File: config.mk
export PLATFORM = ihp-sg13g2
export DESIGN_NAME = patbuf_write_arbiter
export DESIGN_NICKNAME = d
export VERILOG_FILES = /design/src/rtl/patbuf_pkg.sv /design/src/rtl/patbuf_write_arbiter.sv
export SDC_FILE = /design/constraint.sdc
export NUM_CORES = 1
export LEC_CHECK = 0
export BUFFER_PORTS_ARGS = -buffer_cell sg13g2_buf_2
export CAP_MARGIN = 30
export CORE_MARGIN = 20
export CORE_UTILIZATION = 54
export DETAILED_ROUTE_END_ITERATION = 10
export PLACE_DENSITY = 0.85
export RECOVER_POWER = 100
export REMOVE_ABC_BUFFERS = 1
export SYNTH_ARGS = -nofsm -noshare
export SYNTH_HDL_FRONTEND = slang
export SYNTH_SLANG_ARGS = --single-unit
File: constraint.sdc
create_clock -name clk -period 2.85 [get_ports clk]
set_clock_uncertainty 0.15 [all_clocks]
set_input_delay 0.57 -clock clk [delete_from_list [all_inputs] [get_ports clk]]
set_output_delay 0.57 -clock clk [all_outputs]
set_load 0.005 [all_outputs]
File: src/rtl/patbuf_pkg.sv
// Shared definitions for the pattern-buffer write path: buffer geometry,
// loader FSM states and the per-field offsets inside one pattern buffer.
package patbuf_pkg;

    localparam int BUFFER_SIZE  = 20;
    localparam int BUFFER_WIDTH = 8;
    localparam int ARM_TIMEOUT  = 4;

    typedef enum logic [1:0] {
        ST_IDLE,
        ST_ARM,
        ST_STREAM,
        ST_DRAIN
    } ld_state_e;

    // P group occupies offsets 0..9, N group mirrors it at 10..19.
    localparam logic [4:0] PDRIVE  = 5'd0;
    localparam logic [4:0] PCOMP   = 5'd1;
    localparam logic [4:0] PLEVEL  = 5'd2;
    localparam logic [4:0] PSLEW   = 5'd3;
    localparam logic [4:0] PTWEAK0 = 5'd4;
    localparam logic [4:0] PTWEAK1 = 5'd5;
    localparam logic [4:0] PTWEAK2 = 5'd6;
    localparam logic [4:0] PTWEAK3 = 5'd7;
    localparam logic [4:0] PTWEAK4 = 5'd8;
    localparam logic [4:0] PTWEAK5 = 5'd9;
    localparam logic [4:0] NDRIVE  = 5'd10;
    localparam logic [4:0] NCOMP   = 5'd11;
    localparam logic [4:0] NLEVEL  = 5'd12;
    localparam logic [4:0] NSLEW   = 5'd13;
    localparam logic [4:0] NTWEAK0 = 5'd14;
    localparam logic [4:0] NTWEAK1 = 5'd15;
    localparam logic [4:0] NTWEAK2 = 5'd16;
    localparam logic [4:0] NTWEAK3 = 5'd17;
    localparam logic [4:0] NTWEAK4 = 5'd18;
    localparam logic [4:0] NTWEAK5 = 5'd19;

    function automatic logic req_ok(
        input logic [4:0] field,
        input logic [4:0] count,
        input logic [5:0] size
    );
        logic [5:0] last;
        last = {1'b0, field} + {1'b0, count};
        return (count != 5'd0) && (last <= size);
    endfunction

endpackage

File: src/rtl/patbuf_write_arbiter.sv
// Arbitrates the patternbuffer write port between the pat core and a bulk
// loader that streams a contiguous run of field bytes into one buffer.
module patbuf_write_arbiter
    import patbuf_pkg::*;
#(
    parameter int buffer_size  = BUFFER_SIZE,
    parameter int buffer_width = BUFFER_WIDTH,
    parameter int arm_timeout  = ARM_TIMEOUT
) (
    input  logic                    clk,
    input  logic                    reset,
    input  logic [2:0]              core_bufp,
    input  logic [4:0]              core_fieldp,
    input  logic [4:0]              core_fieldwp,
    input  logic [buffer_width-1:0] core_field_in,
    input  logic                    core_write,
    output logic                    core_stall,
    input  logic                    ld_start,
    input  logic [2:0]              ld_buf,
    input  logic [4:0]              ld_field,
    input  logic [4:0]              ld_count,
    input  logic [buffer_width-1:0] ld_data,
    input  logic                    ld_valid,
    output logic                    ld_ready,
    output logic                    ld_busy,
    output logic                    ld_done,
    output logic                    ld_err,
    output logic [2:0]              bufp_in,
    output logic [4:0]              fieldp_in,
    output logic [4:0]              fieldwp_in,
    output logic [buffer_width-1:0] field_in_in,
    output logic                    field_write_in
);

    localparam int ACW = (arm_timeout > 1) ? $clog2(arm_timeout) : 1;
    localparam logic [ACW-1:0] ARM_LAST = ACW'(arm_timeout - 1);
    localparam logic [5:0] SIZE6 = 6'(buffer_size);

    ld_state_e state_q, state_d;
    logic [2:0]     buf_q, buf_d;
    logic [4:0]     wptr_q, wptr_d;
    logic [4:0]     rem_q, rem_d;
    logic [ACW-1:0] arm_cnt_q, arm_cnt_d;

    logic [2:0]              bufp_q, bufp_d;
    logic [4:0]              fieldp_q, fieldp_d;
    logic [4:0]              fieldwp_q, fieldwp_d;
    logic [buffer_width-1:0] data_q, data_d;
    logic                    write_q, write_d;
    logic                    done_q, done_d;
    logic                    err_q, err_d;

    always_comb begin
        state_d   = state_q;
        buf_d     = buf_q;
        wptr_d    = wptr_q;
        rem_d     = rem_q;
        arm_cnt_d = arm_cnt_q;
        bufp_d    = core_bufp;
        fieldp_d  = core_fieldp;
        fieldwp_d = core_fieldwp;
        data_d    = core_field_in;
        write_d   = core_write;
        done_d    = 1'b0;
        err_d     = 1'b0;

        unique case (state_q)
            ST_IDLE: begin
                if (ld_start) begin
                    if (req_ok(ld_field, ld_count, SIZE6)) begin
                        buf_d     = ld_buf;
                        wptr_d    = ld_field;
                        rem_d     = ld_count;
                        arm_cnt_d = '0;
                        state_d   = ST_ARM;
                    end else begin
                        err_d = 1'b1;
                    end
                end
            end
            ST_ARM: begin
                // Wait for a quiet core cycle, but never longer than the timeout.
                if (!core_write || arm_cnt_q == ARM_LAST) begin
                    state_d = ST_STREAM;
                end else begin
                    arm_cnt_d = arm_cnt_q + 1'b1;
                end
            end
            ST_STREAM: begin
                bufp_d    = buf_q;
                fieldwp_d = wptr_q;
                data_d    = ld_data;
                write_d   = ld_valid;
                if (ld_valid) begin
                    rem_d = rem_q - 5'd1;
                    if (rem_q == 5'd1) begin
                        state_d = ST_DRAIN;
                    end else begin
                        wptr_d = wptr_q + 5'd1;
                    end
                end
            end
            ST_DRAIN: begin
                // Hold bufp one more cycle so it stays stable downstream.
                bufp_d    = buf_q;
                fieldwp_d = wptr_q;
                data_d    = '0;
                write_d   = 1'b0;
                done_d    = 1'b1;
                state_d   = ST_IDLE;
            end
        endcase
    end

    always_ff @(posedge clk or negedge reset) begin
        if (!reset) begin
            state_q   <= ST_IDLE;
            buf_q     <= '0;
            wptr_q    <= '0;
            rem_q     <= '0;
            arm_cnt_q <= '0;
            bufp_q    <= '0;
            fieldp_q  <= '0;
            fieldwp_q <= '0;
            data_q    <= '0;
            write_q   <= 1'b0;
            done_q    <= 1'b0;
            err_q     <= 1'b0;
        end else begin
            state_q   <= state_d;
            buf_q     <= buf_d;
            wptr_q    <= wptr_d;
            rem_q     <= rem_d;
            arm_cnt_q <= arm_cnt_d;
            bufp_q    <= bufp_d;
            fieldp_q  <= fieldp_d;
            fieldwp_q <= fieldwp_d;
            data_q    <= data_d;
            write_q   <= write_d;
            done_q    <= done_d;
            err_q     <= err_d;
        end
    end

    assign core_stall     = (state_q == ST_STREAM) || (state_q == ST_DRAIN);
    assign ld_ready       = (state_q == ST_STREAM);
    assign ld_busy        = (state_q != ST_IDLE);
    assign ld_done        = done_q;
    assign ld_err         = err_q;
    assign bufp_in        = bufp_q;
    assign fieldp_in      = fieldp_q;
    assign fieldwp_in     = fieldwp_q;
    assign field_in_in    = data_q;
    assign field_write_in = write_q;

endmodule

# ---- Word level (Yosys, flattened, before mapping)
# Cells that the tools add are included.
dict set report totals {
  reg_bits 41
  wordCells 71
}
dict set report classes {
  add_sub_neg 4
  n_mux 27
  n_eq_ne 12
  n_lt_le_gt_ge 1
  n_reduce_logical 15
}
# cell n
set ops {}
lappend ops {{$mux W5} 8}
lappend ops {{$pmux W5 S2} 2}
lappend ops {{$mux W2} 8}
lappend ops {{$pmux W8 S2} 1}
lappend ops {{$ne A2 B2 Y1 const B} 6}
lappend ops {{$reduce_and A5 Y1} 2}
lappend ops {{$pmux W2 S4} 1}
lappend ops {{$reduce_and A4 Y1} 2}
lappend ops {{$add A5 B5 Y6} 1}
lappend ops {{$eq A2 B2 Y1 const B} 3}
lappend ops {{$le A6 B5 Y1 const B} 1}
lappend ops {{$reduce_bool A2 Y1} 3}
lappend ops {{$add A5 B1 Y5 const B} 1}
lappend ops {{$eq A5 B1 Y1 const B} 1}
lappend ops {{$reduce_bool A5 Y1} 1}
lappend ops {{$sub A5 B1 Y5 const B} 1}
lappend ops {{$mux W1} 4}
lappend ops {{$pmux W2 S2} 1}
lappend ops {{$mux W3} 1}
lappend ops {{$reduce_and A3 Y1} 1}
lappend ops {{$add A2 B1 Y2 const B} 1}
lappend ops {{$eq A2 B1 Y1 const B} 1}
lappend ops {{$logic_not A2 Y1} 1}
lappend ops {{$logic_or A1 B1 Y1} 2}
lappend ops {{other kinds (5)} 5}

# ---- Depth between registers and ports, before layout
# Gate-level depths: netlist of the first run.
dict set report logic_depth {
  depth_word 6
  ltp_mapped 9
  ltp_nobuf 7
}

# ---- Worst setup path before layout of the first run
# Ideal clock, no wire load.
dict set report synth_timing {
  path_type {input-to-reg}
  from {in ld_count[2]}
  to {reg rem_q[4]}
  stages 6
  n_path_buf 0
  setup_ps 139
  t_arrival_ps 1322
  setup_slack_ps 1239
  t_required_ps 2561
  cell_sequence {or4_2 -> nand3_1 -> a21oi_1 -> a22oi_1 -> nor2_2 -> a221oi_1}
}
dict set report synth_between {
  elab_chain_cells 5
}
# item line
set synth_lines {}
lappend synth_lines {{start: declaration} patbuf_write_arbiter.sv:21} ;# input logic [4:0] ld_count,
lappend synth_lines {{$add A5 B5 Y6} patbuf_pkg.sv:44} ;# last = {1'b0, field} + {1'b0, count};
lappend synth_lines {{$le A6 B5 Y1} patbuf_pkg.sv:45} ;# return (count != 5'd0) && (last <= size);
lappend synth_lines {{$logic_and A1 B1 Y1 (*)} patbuf_pkg.sv:45}
lappend synth_lines {{$ne A2 B2 Y1 (no source line) (*)} -}
lappend synth_lines {{$reduce_and A4 Y1 (no source line) (*)} -}
lappend synth_lines {{end signal: assignment} patbuf_write_arbiter.sv:133} ;# rem_q <= rem_d;
lappend synth_lines {{end: declaration} patbuf_write_arbiter.sv:42} ;# logic [4:0] rem_q, rem_d;
# Every way passes the cells marked *; elsewhere a longest branch is shown, timed or not.
# A chain may end at the register's enable or synchronous reset.

# ---- Worst setup path in the final report of the first run
dict set report layout_timing {
  from {reg state_q[0]}
  to {out ld_ready}
}
dict set report layout_between {
  elab_chain_cells 1
}
# item line
set layout_lines {}
lappend layout_lines {{start: declaration} patbuf_write_arbiter.sv:39} ;# ld_state_e state_q, state_d;
lappend layout_lines {{start signal: assignment} patbuf_write_arbiter.sv:130} ;# state_q <= state_d;
lappend layout_lines {{$eq A2 B2 Y1} patbuf_write_arbiter.sv:146} ;# assign ld_ready = (state_q == ST_STREAM);
lappend layout_lines {{end: declaration} patbuf_write_arbiter.sv:24} ;# output logic ld_ready,
# No other way between the ends.

==> impl_metrics.json, run 1 <==
{
  "outcome": "complete, no violations",
  "leakage_uw": 0.131,
  "dr_wl_metal3_um": 3500,
  "hold_viol_final": 0,
  "yosysTopAreaCell": "dfrbpq_1",
  "finalSetupViolCount": 0,
  "place.gp.congestion": 0.550,
  "ys_ff_latch": 41,
  "clk_pin_slew_ns": 0.05,
  "cts_tree": "built",
  "critPathSlowestCell": "dfrbpq_1",
  "cts_resized": 0,
  "synthTopCellsByCount": "dfrbpq_1 (41), o21ai_1 (21), a22oi_1 (18), inv_1 (16), nand2_1 (14)",
  "n_antenna_cell": 0,
  "drt-total-wl_um": 7260,
  "synthDominantCellAreaShare_pct": 57.9,
  "clkPwrFrac_pct": 12.8,
  "clkLatencyLatePin_ns": 0.22,
  "antenna_found_initial": 0,
  "netlist_instances": 192,
  "critPathKind": "register to output pin",
  "dr.pass1.iters": 4,
  "start_util_pct": 57.6,
  "reg2reg_setup_slack_ns": 1.32,
  "combPwrFrac_pct": 26.9,
  "grt_pass1_wl_um": 11100,
  "cts_buffer_depth": 2,
  "p_seq_share_pct": 60.2,
  "synth.area.top_cells": "dfrbpq_1 (58%), mux2_1 (5.8%), a22oi_1 (5.6%)",
  "synth_ff_type": "dfrbpq_1",
  "cellPowerDensity_nw_per_um2": 454,
  "power.internal_uw": 1450,
  "period_share_pct": 61.4,
  "crit_chain": "nand2b_1 > buf_1 > inv_1 > buf_1",
  "syn_to_final_growth_pct": 23.2,
  "critPathBufInv": 3,
  "whs_endpoint": "arm_cnt_q[1]$_DFFE_PN0P_",
  "required_ns": 2.13,
  "first_global_vias": 1695,
  "cts_setup_buffers": 0,
  "holdPathStages": 1,
  "layout.cells.non_filler": 287,
  "cts.hold.buffers_added": 0,
  "maxCapViolCount": 0,
  "tns_ns": 0,
  "numPortBuffers": 73,
  "critPathTopFamily": "buffers and inverters",
  "rows": 20,
  "drive_gt1_share_pct": 19.5,
  "worst-slew-pin-transition_ns": 0.324,
  "core_um2": 6020,
  "routedWlPerCell_um": 25.3,
  "route.metal4.wl_um": 128,
  "drv_fanout": 0,
  "clock-sinks": 41,
  "n_fill_cell": 304,
  "die_w_um": 120,
  "taps": 0,
  "crit_path_end_kind": "output pin",
  "dp_hpwl_um": 5970,
  "dieArea_um2": 14400,
  "cts_max_level": 3,
  "irDropWorstVdd_mv": 3.44,
  "yosysWarningCount": 1,
  "crit_path_frequent_cell": "buf_1",
  "fmax_ghz": 0.572,
  "r2r_end": "rem_q[4]$_DFFE_PN0P_",
  "drc": 0,
  "r2r-start": "state_q[1]$_DFFE_PN0P_",
  "seq_area_frac_synth_pct": 57.9,
  "synth_area_per_cell_um2": 18.1,
  "synthDistinctLibCells": 26,
  "synth_area_um2": 3470,
  "period_minus_slack_ns": 1.75,
  "yosysMostFrequentCell": "dfrbpq_1",
  "holdCritPathClass": "register to register",
  "cp_max_fo": 8,
  "ios": 74,
  "slew_headroom_pct": 87.1,
  "drv_slew": 0,
  "overflow": 0,
  "final_nets": 329,
  "rsz0062_at_grt": "false",
  "vias": 1681,
  "cts_root_buffer": "buf_4",
  "switching_share_pct": 25.4,
  "crit_path_max_incr_delay_ns": 0.26,
  "die_h_um": 120,
  "min_from": "arm_cnt_q[1]$_DFFE_PN0P_",
  "startpoint_type": "register",
  "ant_nets": 0,
  "r2r_cells": 7,
  "wl_metal2_um": 3630,
  "grt_usage_pct": 7.12,
  "final_core_util_pct": 71.0,
  "via_per_inst": 5.86,
  "place_inst": 271,
  "crit_arrival_ns": 1.03,
  "drt_iter0_markers": 114,
  "p_sw_uw": 493,
  "numCtsBuffers": 9,
  "grt_max_degree": 9
}
-- routing by layer --
layer	part of all wire [%]	vias up	GRT usage, %
Metal4	1.8	0	0
Metal5	0	-	0
Metal3	48	29	11.2
Metal2	50	763	18.1
Metal1	-	889	-
-- cell usage in the layout (no fill, tap or decap), types with 2 or more instances in the layout --
cell type   n
nor3_1      5
a221oi_1    2
buf_4       9
dfrbpq_1   41
nor2_1      8
and2_1      7
a21oi_1     6
nor4_1      2
mux2_1     11
nor2b_1     3
inv_1      23
o21ai_1    21
buf_1      45
nand2_1    14
a22oi_1    18
buf_2      43
nand3b_1    3
nand3_1    11
or2_1       3
nand2b_1    5
-- worst max path at each step --
stage,startpoint,endpoint,slack (ns),depth (start not counted)
after global routing,state_q[0]$_DFFE_PN0P_,ld_ready,0.98,4
after CTS,state_q[1]$_DFFE_PN0P_,ld_ready,1.10,4
after detailed placement,ld_count[2],rem_q[4]$_DFFE_PN0P_,0.97,6
final,state_q[0]$_DFFE_PN0P_,ld_ready,1.10,4
after floorplan,state_q[1]$_DFFE_PN0P_,ld_ready,1.18,2
after global placement,ld_count[2],rem_q[4]$_DFFE_PN0P_,0.98,6
-- cell families after synthesis --
kind of cell	Yosys count	synth area share, %
simple gates	67	17.6
compound gates	48	13.9
flops	41	57.9
buf+inv	25	4.81
mux	11	5.75
-- power by group through the flow --
stage          registers, uW  logic (uW)  clock network [uW]
2_1_floorplan           1180         292                   0
3_3_place_gp            1170         541                   0
3_5_place_dp            1180         553                   0
4_1_cts                 1170         554                 256
5_1_grt                 1190         588                 280
6_report                1170         523                 250
-- registers in the layout, summed over array words and instances (netlist names) --
register,count
state_q,2
fieldwp_in,5
ld_done,1
fieldp_in,5
ld_err,1
wptr_q,5
field_in_in,8
rem_q,5
field_write_in,1
bufp_in,3
arm_cnt_q,2
buf_q,3
-- metrics by stage --
step	instance area, um2	hold slack, ns	setup slack [ns]	power (uW)
finish	4270	0.165	1.10	1940
global route	4270	0.181	0.979	2060
CTS	4330	0.169	1.10	1980
detailed placement	4160	0.146	0.968	1730
global placement	4160	0.141	0.983	1710
floorplan	3390	0.121	1.18	1470
-- cell type report --
class | count | area (um2) | area share, %
sequential | 41 | 2010 | 47.0
multi-input combinational | 126 | 1290 | 30.3
timing repair buffer | 88 | 717 | 16.8
clock buffer | 9 | 131 | 3.06
inverter | 16 | 87.1 | 2.04
clock inverter | 7 | 38.1 | 0.891
Power figures use the tool's default switching activity.
==> run 2: changes to the inputs <==
- CORE_UTILIZATION: 54 -> 45
- PLACE_DENSITY: 0.85 -> 0.76
- clock period: 2.85 -> 1.5 ns (I/O delays scaled with it)
==> run 2 against run 1 <==
Against the previous run: critical endpoint is now rem_q[4]$_DFFE_PN0P_; routed wire length is 3.1% higher; register-to-register slack worse by 1.2 ns; critical path type is now primary input to register; via count grew 0.71%; final area increased by 3.7%; largest power group unchanged.
==> impl_metrics.json, run 2 (synthesized netlist as in run 1, its figures left out) <==
{
  "outcome": "complete, no violations",
  "drv_slew": 0,
  "ios": 74,
  "hold_viol_final": 0,
  "grt_max_degree": 9,
  "cts_root_buffer": "buf_4",
  "cp_max_fo": 6,
  "slew_headroom_pct": 91.6,
  "fmax_ghz": 0.731,
  "dr.pass1.iters": 4,
  "n_antenna_cell": 0,
  "crit_arrival_ns": 1.30,
  "wl_metal2_um": 3870,
  "cellPowerDensity_nw_per_um2": 845,
  "via_per_inst": 5.64,
  "vias": 1693,
  "largest_reg_flops": 8,
  "finalSetupViolCount": 0,
  "dr_wl_metal3_um": 3300,
  "die_w_um": 128,
  "cts_buffer_depth": 2,
  "place.gp.congestion": 0.524,
  "die_h_um": 128,
  "holdCritPathClass": "primary input to register",
  "overflow": 0,
  "startpoint_type": "primary input",
  "clkPwrFrac_pct": 12.6,
  "p_sw_uw": 936,
  "combPwrFrac_pct": 28.1,
  "ant_nets": 0,
  "dp_hpwl_um": 6110,
  "numCtsBuffers": 9,
  "syn_to_final_growth_pct": 27.7,
  "final_core_util_pct": 61.0,
  "route.metal4.wl_um": 307,
  "clock-sinks": 41,
  "drive_gt1_share_pct": 19.7,
  "cp-startpoint": "ld_count[1]",
  "design_area_um2": 4430,
  "irDropWorstVdd_mv": 6.24,
  "first_global_vias": 1725,
  "taps": 0,
  "numPortBuffers": 73,
  "switching_share_pct": 25.0,
  "cts_resized": 0,
  "antenna_found_initial": 0,
  "leakage_uw": 0.199,
  "maxCapViolCount": 0,
  "placed_cell_area_um2": 4250,
  "period_minus_slack_ns": 1.37,
  "crit_path_end_kind": "register",
  "start_util_pct": 47.8,
  "drt_iter0_markers": 88,
  "r2r-start": "state_q[0]$_DFFE_PN0P_",
  "period_share_pct": 91.3,
  "drc": 0,
  "layout_commonest_cell": "buf_1",
  "worst-slew-pin-transition_ns": 0.210,
  "layout.cells.non_filler": 300,
  "layout_common_cells": "buf_1 (49), buf_2 (45), dfrbpq_1 (41)",
  "clkLatencyLatePin_ns": 0.22,
  "power.internal_uw": 2810,
  "p_seq_share_pct": 59.3,
  "rsz0062_at_grt": "false",
  "critPathKind": "primary input to register",
  "dieArea_um2": 16300,
  "tns_ns": 0,
  "drv_fanout": 0,
  "final_nets": 342,
  "grt_pass1_wl_um": 11300,
  "required_ns": 1.43,
  "min_from": "core_bufp[0]",
  "place_inst": 279,
  "routedWlPerCell_um": 24.9,
  "rows": 22,
  "cts_tree": "built",
  "core_um2": 7260,
  "cts_max_level": 3,
  "clk_pin_slew_ns": 0.04,
  "grt_usage_pct": 6.36,
  "drt-total-wl_um": 7480
}
==> run 2: cell types whose count changed in the layout (fill, tap and decap cells not counted), sizes merged <==
cell / previous run / this run
dlygate4sd3: 0 / 5
buf: 97 / 105
==> run 2: power by group through the flow <==
| stage | clock [uW] | combinational (uW) | sequential, uW |
|---|---|---|---|
| global placement | 0 | 1100 | 2230 |
| global route | 525 | 1190 | 2250 |
| detailed placement | 0 | 1120 | 2240 |
| finish | 473 | 1050 | 2220 |
| floorplan | 0 | 555 | 2240 |
| CTS | 486 | 1120 | 2220 |
==> run 2: path summary, 6_finish.rpt <==
kind | cells after the start | to | slack [ns]
setup / recovery | 8 | rem_q[4]$_DFFE_PN0P_ | 0.13
hold / removal | 2 | bufp_in[0]$_DFF_PN0_ | 0.12
setup reg to reg | 6 | rem_q[3]$_DFFE_PN0P_ | 0.16
hold reg to reg | 1 | arm_cnt_q[0]$_DFFE_PN0P_ | 0.17
max in group asynchronous | 3 | field_in_in[7]$_DFF_PN0_ | 0.47
min in group asynchronous | 1 | wptr_q[2]$_DFFE_PN0P_ | 0.21
==> run 2: worst max-delay path, cell delays in order <==
cell and delay [ns]:
buf_1 0.12, nand2_2 0.09, nor4_1 0.22, o21ai_1 0.13, a22oi_1 0.12, buf_2 0.12
nor2_2 0.04, a221oi_1 0.15
==> run 2: final cells by class <==
type                       instances  area (um2)
fill                             407        2830
sequential                        41        2010
multi-input combinational        126        1280
timing repair buffer             101         884
clock buffer                       9         131
inverter                          16        87.1
clock inverter                     7        38.1
==> run 2: repair_timing <==
item	4_1_cts	5_1_grt
endpoints found under the hold margin	0	5
endpoints found under the setup margin	0	0
hold buffers	0	5
setup buffers	0	0
==> run 2: metal layers <==
layer	part of all wire (%)	GRT usage, %	vias to the layer above
Metal2	52	16.1	726
Metal3	44	9.87	48
Metal5	0	0	-
Metal4	4.1	0.292	0
Metal1	-	-	919
==> run 2: metrics by stage <==
stage               setup WS (ns)  hold slack, ns  power [uW]
floorplan                 -0.0619           0.121        2790
finish                      0.131           0.117        3740
detailed placement         0.0264           0.159        3350
global route               0.0164          0.0945        3970
CTS                         0.117         0.00330        3830
global placement           0.0352           0.139        3330
==> run 3: changes to the inputs <==
- ABC_AREA: default -> 1
- CORE_UTILIZATION: 45 -> 51
- PLACE_DENSITY: 0.76 -> 0.8
- clock period: 1.5 -> 1.4 ns (I/O delays scaled with it)
==> run 3 against run 2 <==
Against the previous run: worst hold slack got worse by 0.048 ns; largest power group unchanged; largest cell class unchanged; final cell count is 11% higher; critical path type is now register to output pin; register-to-register slack about the same; die area decreased by 5.9%.
==> impl_metrics.json, run 3 <==
{
  "outcome": "complete, no violations",
  "irDropWorstVdd_mv": 4.42,
  "taps": 0,
  "place.gp.congestion": 0.557,
  "cts_tree": "built",
  "syn_to_final_growth_pct": 27.5,
  "drt-total-wl_um": 7890,
  "numCtsBuffers": 9,
  "fmax_ghz": 0.776,
  "place_inst": 312,
  "cts_max_level": 3,
  "cellPowerDensity_nw_per_um2": 898,
  "numPortBuffers": 73,
  "crit_chain": "inv_1 > nor2_2 > buf_8 > buf_1 > buf_1",
  "period_share_pct": 92.0,
  "wl_metal2_um": 4150,
  "holdPathStages": 3,
  "drt_iter0_markers": 136,
  "ys_ff_latch": 41,
  "reg2reg_setup_slack_ns": 0.15,
  "min_from": "ld_data[4]",
  "synthDistinctLibCells": 22,
  "tns_ns": 0,
  "route.metal4.wl_um": 193,
  "ios": 74,
  "rows": 21,
  "drv_fanout": 0,
  "clk_pin_slew_ns": 0.05,
  "r2r_end": "wptr_q[2]$_DFFE_PN0P_",
  "finalSetupViolCount": 0,
  "synth_area_per_cell_um2": 16.1,
  "r2r_cells": 8,
  "synth_ff_type": "dfrbpq_1",
  "slew_headroom_pct": 90.0,
  "crit_path_max_incr_delay_ns": 0.21,
  "crit_path_frequent_cell": "buf_1",
  "cts_root_buffer": "buf_4",
  "grt_max_degree": 9,
  "core_um2": 6630,
  "synthTopCellsByCount": "nand2_1 (44), dfrbpq_1 (41), inv_1 (28), o21ai_1 (23), nor2_1 (21)",
  "whs_endpoint": "field_in_in[4]$_DFF_PN0_",
  "yosysWarningCount": 1,
  "seq_area_frac_synth_pct": 55.9,
  "dieArea_um2": 15400,
  "synthDominantCellAreaShare_pct": 55.9,
  "overflow": 0,
  "final_nets": 375,
  "drive_gt1_share_pct": 21.9,
  "dr_wl_metal3_um": 3550,
  "cp_max_fo": 8,
  "clock-sinks": 41,
  "die_w_um": 124,
  "grt_usage_pct": 7.17,
  "rsz0062_at_grt": "false",
  "start_util_pct": 54.2,
  "routedWlPerCell_um": 23.7,
  "layout_common_cells": "nand2_1 (46), buf_2 (46), buf_1 (46)",
  "startpoint_type": "register",
  "grt_use_metal2_pct": 18.3,
  "largest_reg_flops": 8,
  "ant_nets": 0,
  "critPathSlowestCell": "dfrbpq_2",
  "die_h_um": 124,
  "yosysMostFrequentCell": "nand2_1",
  "required_ns": 0.97,
  "synth.area.top_cells": "dfrbpq_1 (56%), nand2_1 (8.9%), o21ai_1 (5.8%)",
  "vias": 1812,
  "r2r-start": "state_q[0]$_DFFE_PN0P_",
  "hold_viol_final": 0,
  "holdCritPathClass": "primary input to register",
  "grt_util_metal4_pct": 0.242,
  "synth_area_um2": 3600,
  "period_minus_slack_ns": 1.29,
  "worst-slew-pin-transition_ns": 0.250,
  "clkLatencyLatePin_ns": 0.22,
  "top_usage_layer": "Metal2",
  "antenna_found_initial": 0,
  "dp_hpwl_um": 6200,
  "cts_setup_buffers": 0,
  "via_per_inst": 5.44,
  "drc": 0,
  "layout.cells.non_filler": 333,
  "crit_path_end_kind": "output pin",
  "leakage_uw": 0.154,
  "yosysTopAreaCell": "dfrbpq_1",
  "critPathKind": "register to output pin",
  "drv_slew": 0,
  "grt_pass1_wl_um": 12200,
  "cts_buffer_depth": 2,
  "dr.pass1.iters": 4,
  "metal3_usage_pct": 11.1,
  "crit_arrival_ns": 0.86,
  "netlist_instances": 224,
  "maxCapViolCount": 0,
  "first_global_vias": 1855,
  "n_antenna_cell": 0
}
run 3: changes by cell type after synthesis, sizes merged, moves of 4 or more:
cell | before | now
nand4 | 1 | 9
nand3 | 11 | 5
inv | 16 | 29
nand2 | 15 | 52
and2 | 7 | 3
a22oi | 18 | 3
nor2 | 9 | 26
a21oi | 6 | 10
run 3: layout make-up:
type                            instances  area [um2]
Sequential cell                        41        2010
Fill cell                             338        2040
Inverter                               29         160
Clock inverter                          7        38.1
Multi-Input combinational cell        148        1380
Clock buffer                            9         131
Timing Repair Buffer                   99         871
run 3: report_power, final:
group / internal (uW) / switching [uW]
Clock: 251 / 276
Sequential: 2200 / 168
Combinational: 551 / 671
Total: 3000 / 1110
run 3: kinds of logic after synthesis:
kind of cell / count (synthesis) / share of synthesized area, %
muxes: 9 / 4.54
buffers and inverters: 35 / 5.80
and+or+nand+nor: 100 / 23.1
xor gates and xnor gates: 3 / 1.21
DFF: 41 / 55.9
AOI/OAI and AO/OA: 36 / 9.53
run 3: how the worst max path moves through the flow:
stage / start / endpoint / slack, ns / cells after the start
after floorplan: state_q[1]$_DFFE_PN0P_ / wptr_q[1]$_DFFE_PN0P_ / -0.53 / 8
after global placement: ld_count[1] / rem_q[3]$_DFFE_PN0P_ / -0.001 / 11
after detailed placement: ld_count[1] / rem_q[3]$_DFFE_PN0P_ / -0.06 / 11
after CTS: state_q[1]$_DFFE_PN0P_ / ld_ready / 0.06 / 5
after global routing: ld_count[2] / rem_q[4]$_DFFE_PN0P_ / 0.02 / 11
final: state_q[1]$_DFFE_PN0P_ / ld_ready / 0.11 / 5
run 3: timing repair:
item / CTS / global route
hold buffers: 5 / 0
resized for setup: 1 / 1
endpoints found under the hold margin: 5 / 0
pin swaps: 0 / 0
endpoints found under the setup margin: 1 / 1
run 3: worst max-delay path: cells and delay by family, from the launching register on:
kind | cells | cell delay (ns)
buffers and inverters | 4 | 0.31
and+or+nand+nor | 1 | 0.10
DFF | 1 | 0.21
run 3: per-layer routing:
| layer | share of wire, % | vias up |
|---|---|---|
| Metal5 | 0 | - |
| Metal4 | 2.4 | 0 |
| Metal3 | 45 | 47 |
| Metal2 | 53 | 796 |
| Metal1 | - | 969 |
run 3: metrics by stage:
stage	setup WS, ns	area [um2]	hold slack [ns]	utilization, %	total power, uW
finish	0.111	4580	0.0690	69.2	4120
global route	0.0237	4580	0.0619	69.2	4350
CTS	0.0645	4650	0.0701	70.1	4170
detailed placement	-0.0623	4390	0.136	66.3	3650
global placement	-0.00103	4390	0.128	66.3	3600
floorplan	-0.527	3550	0.118	-	3070
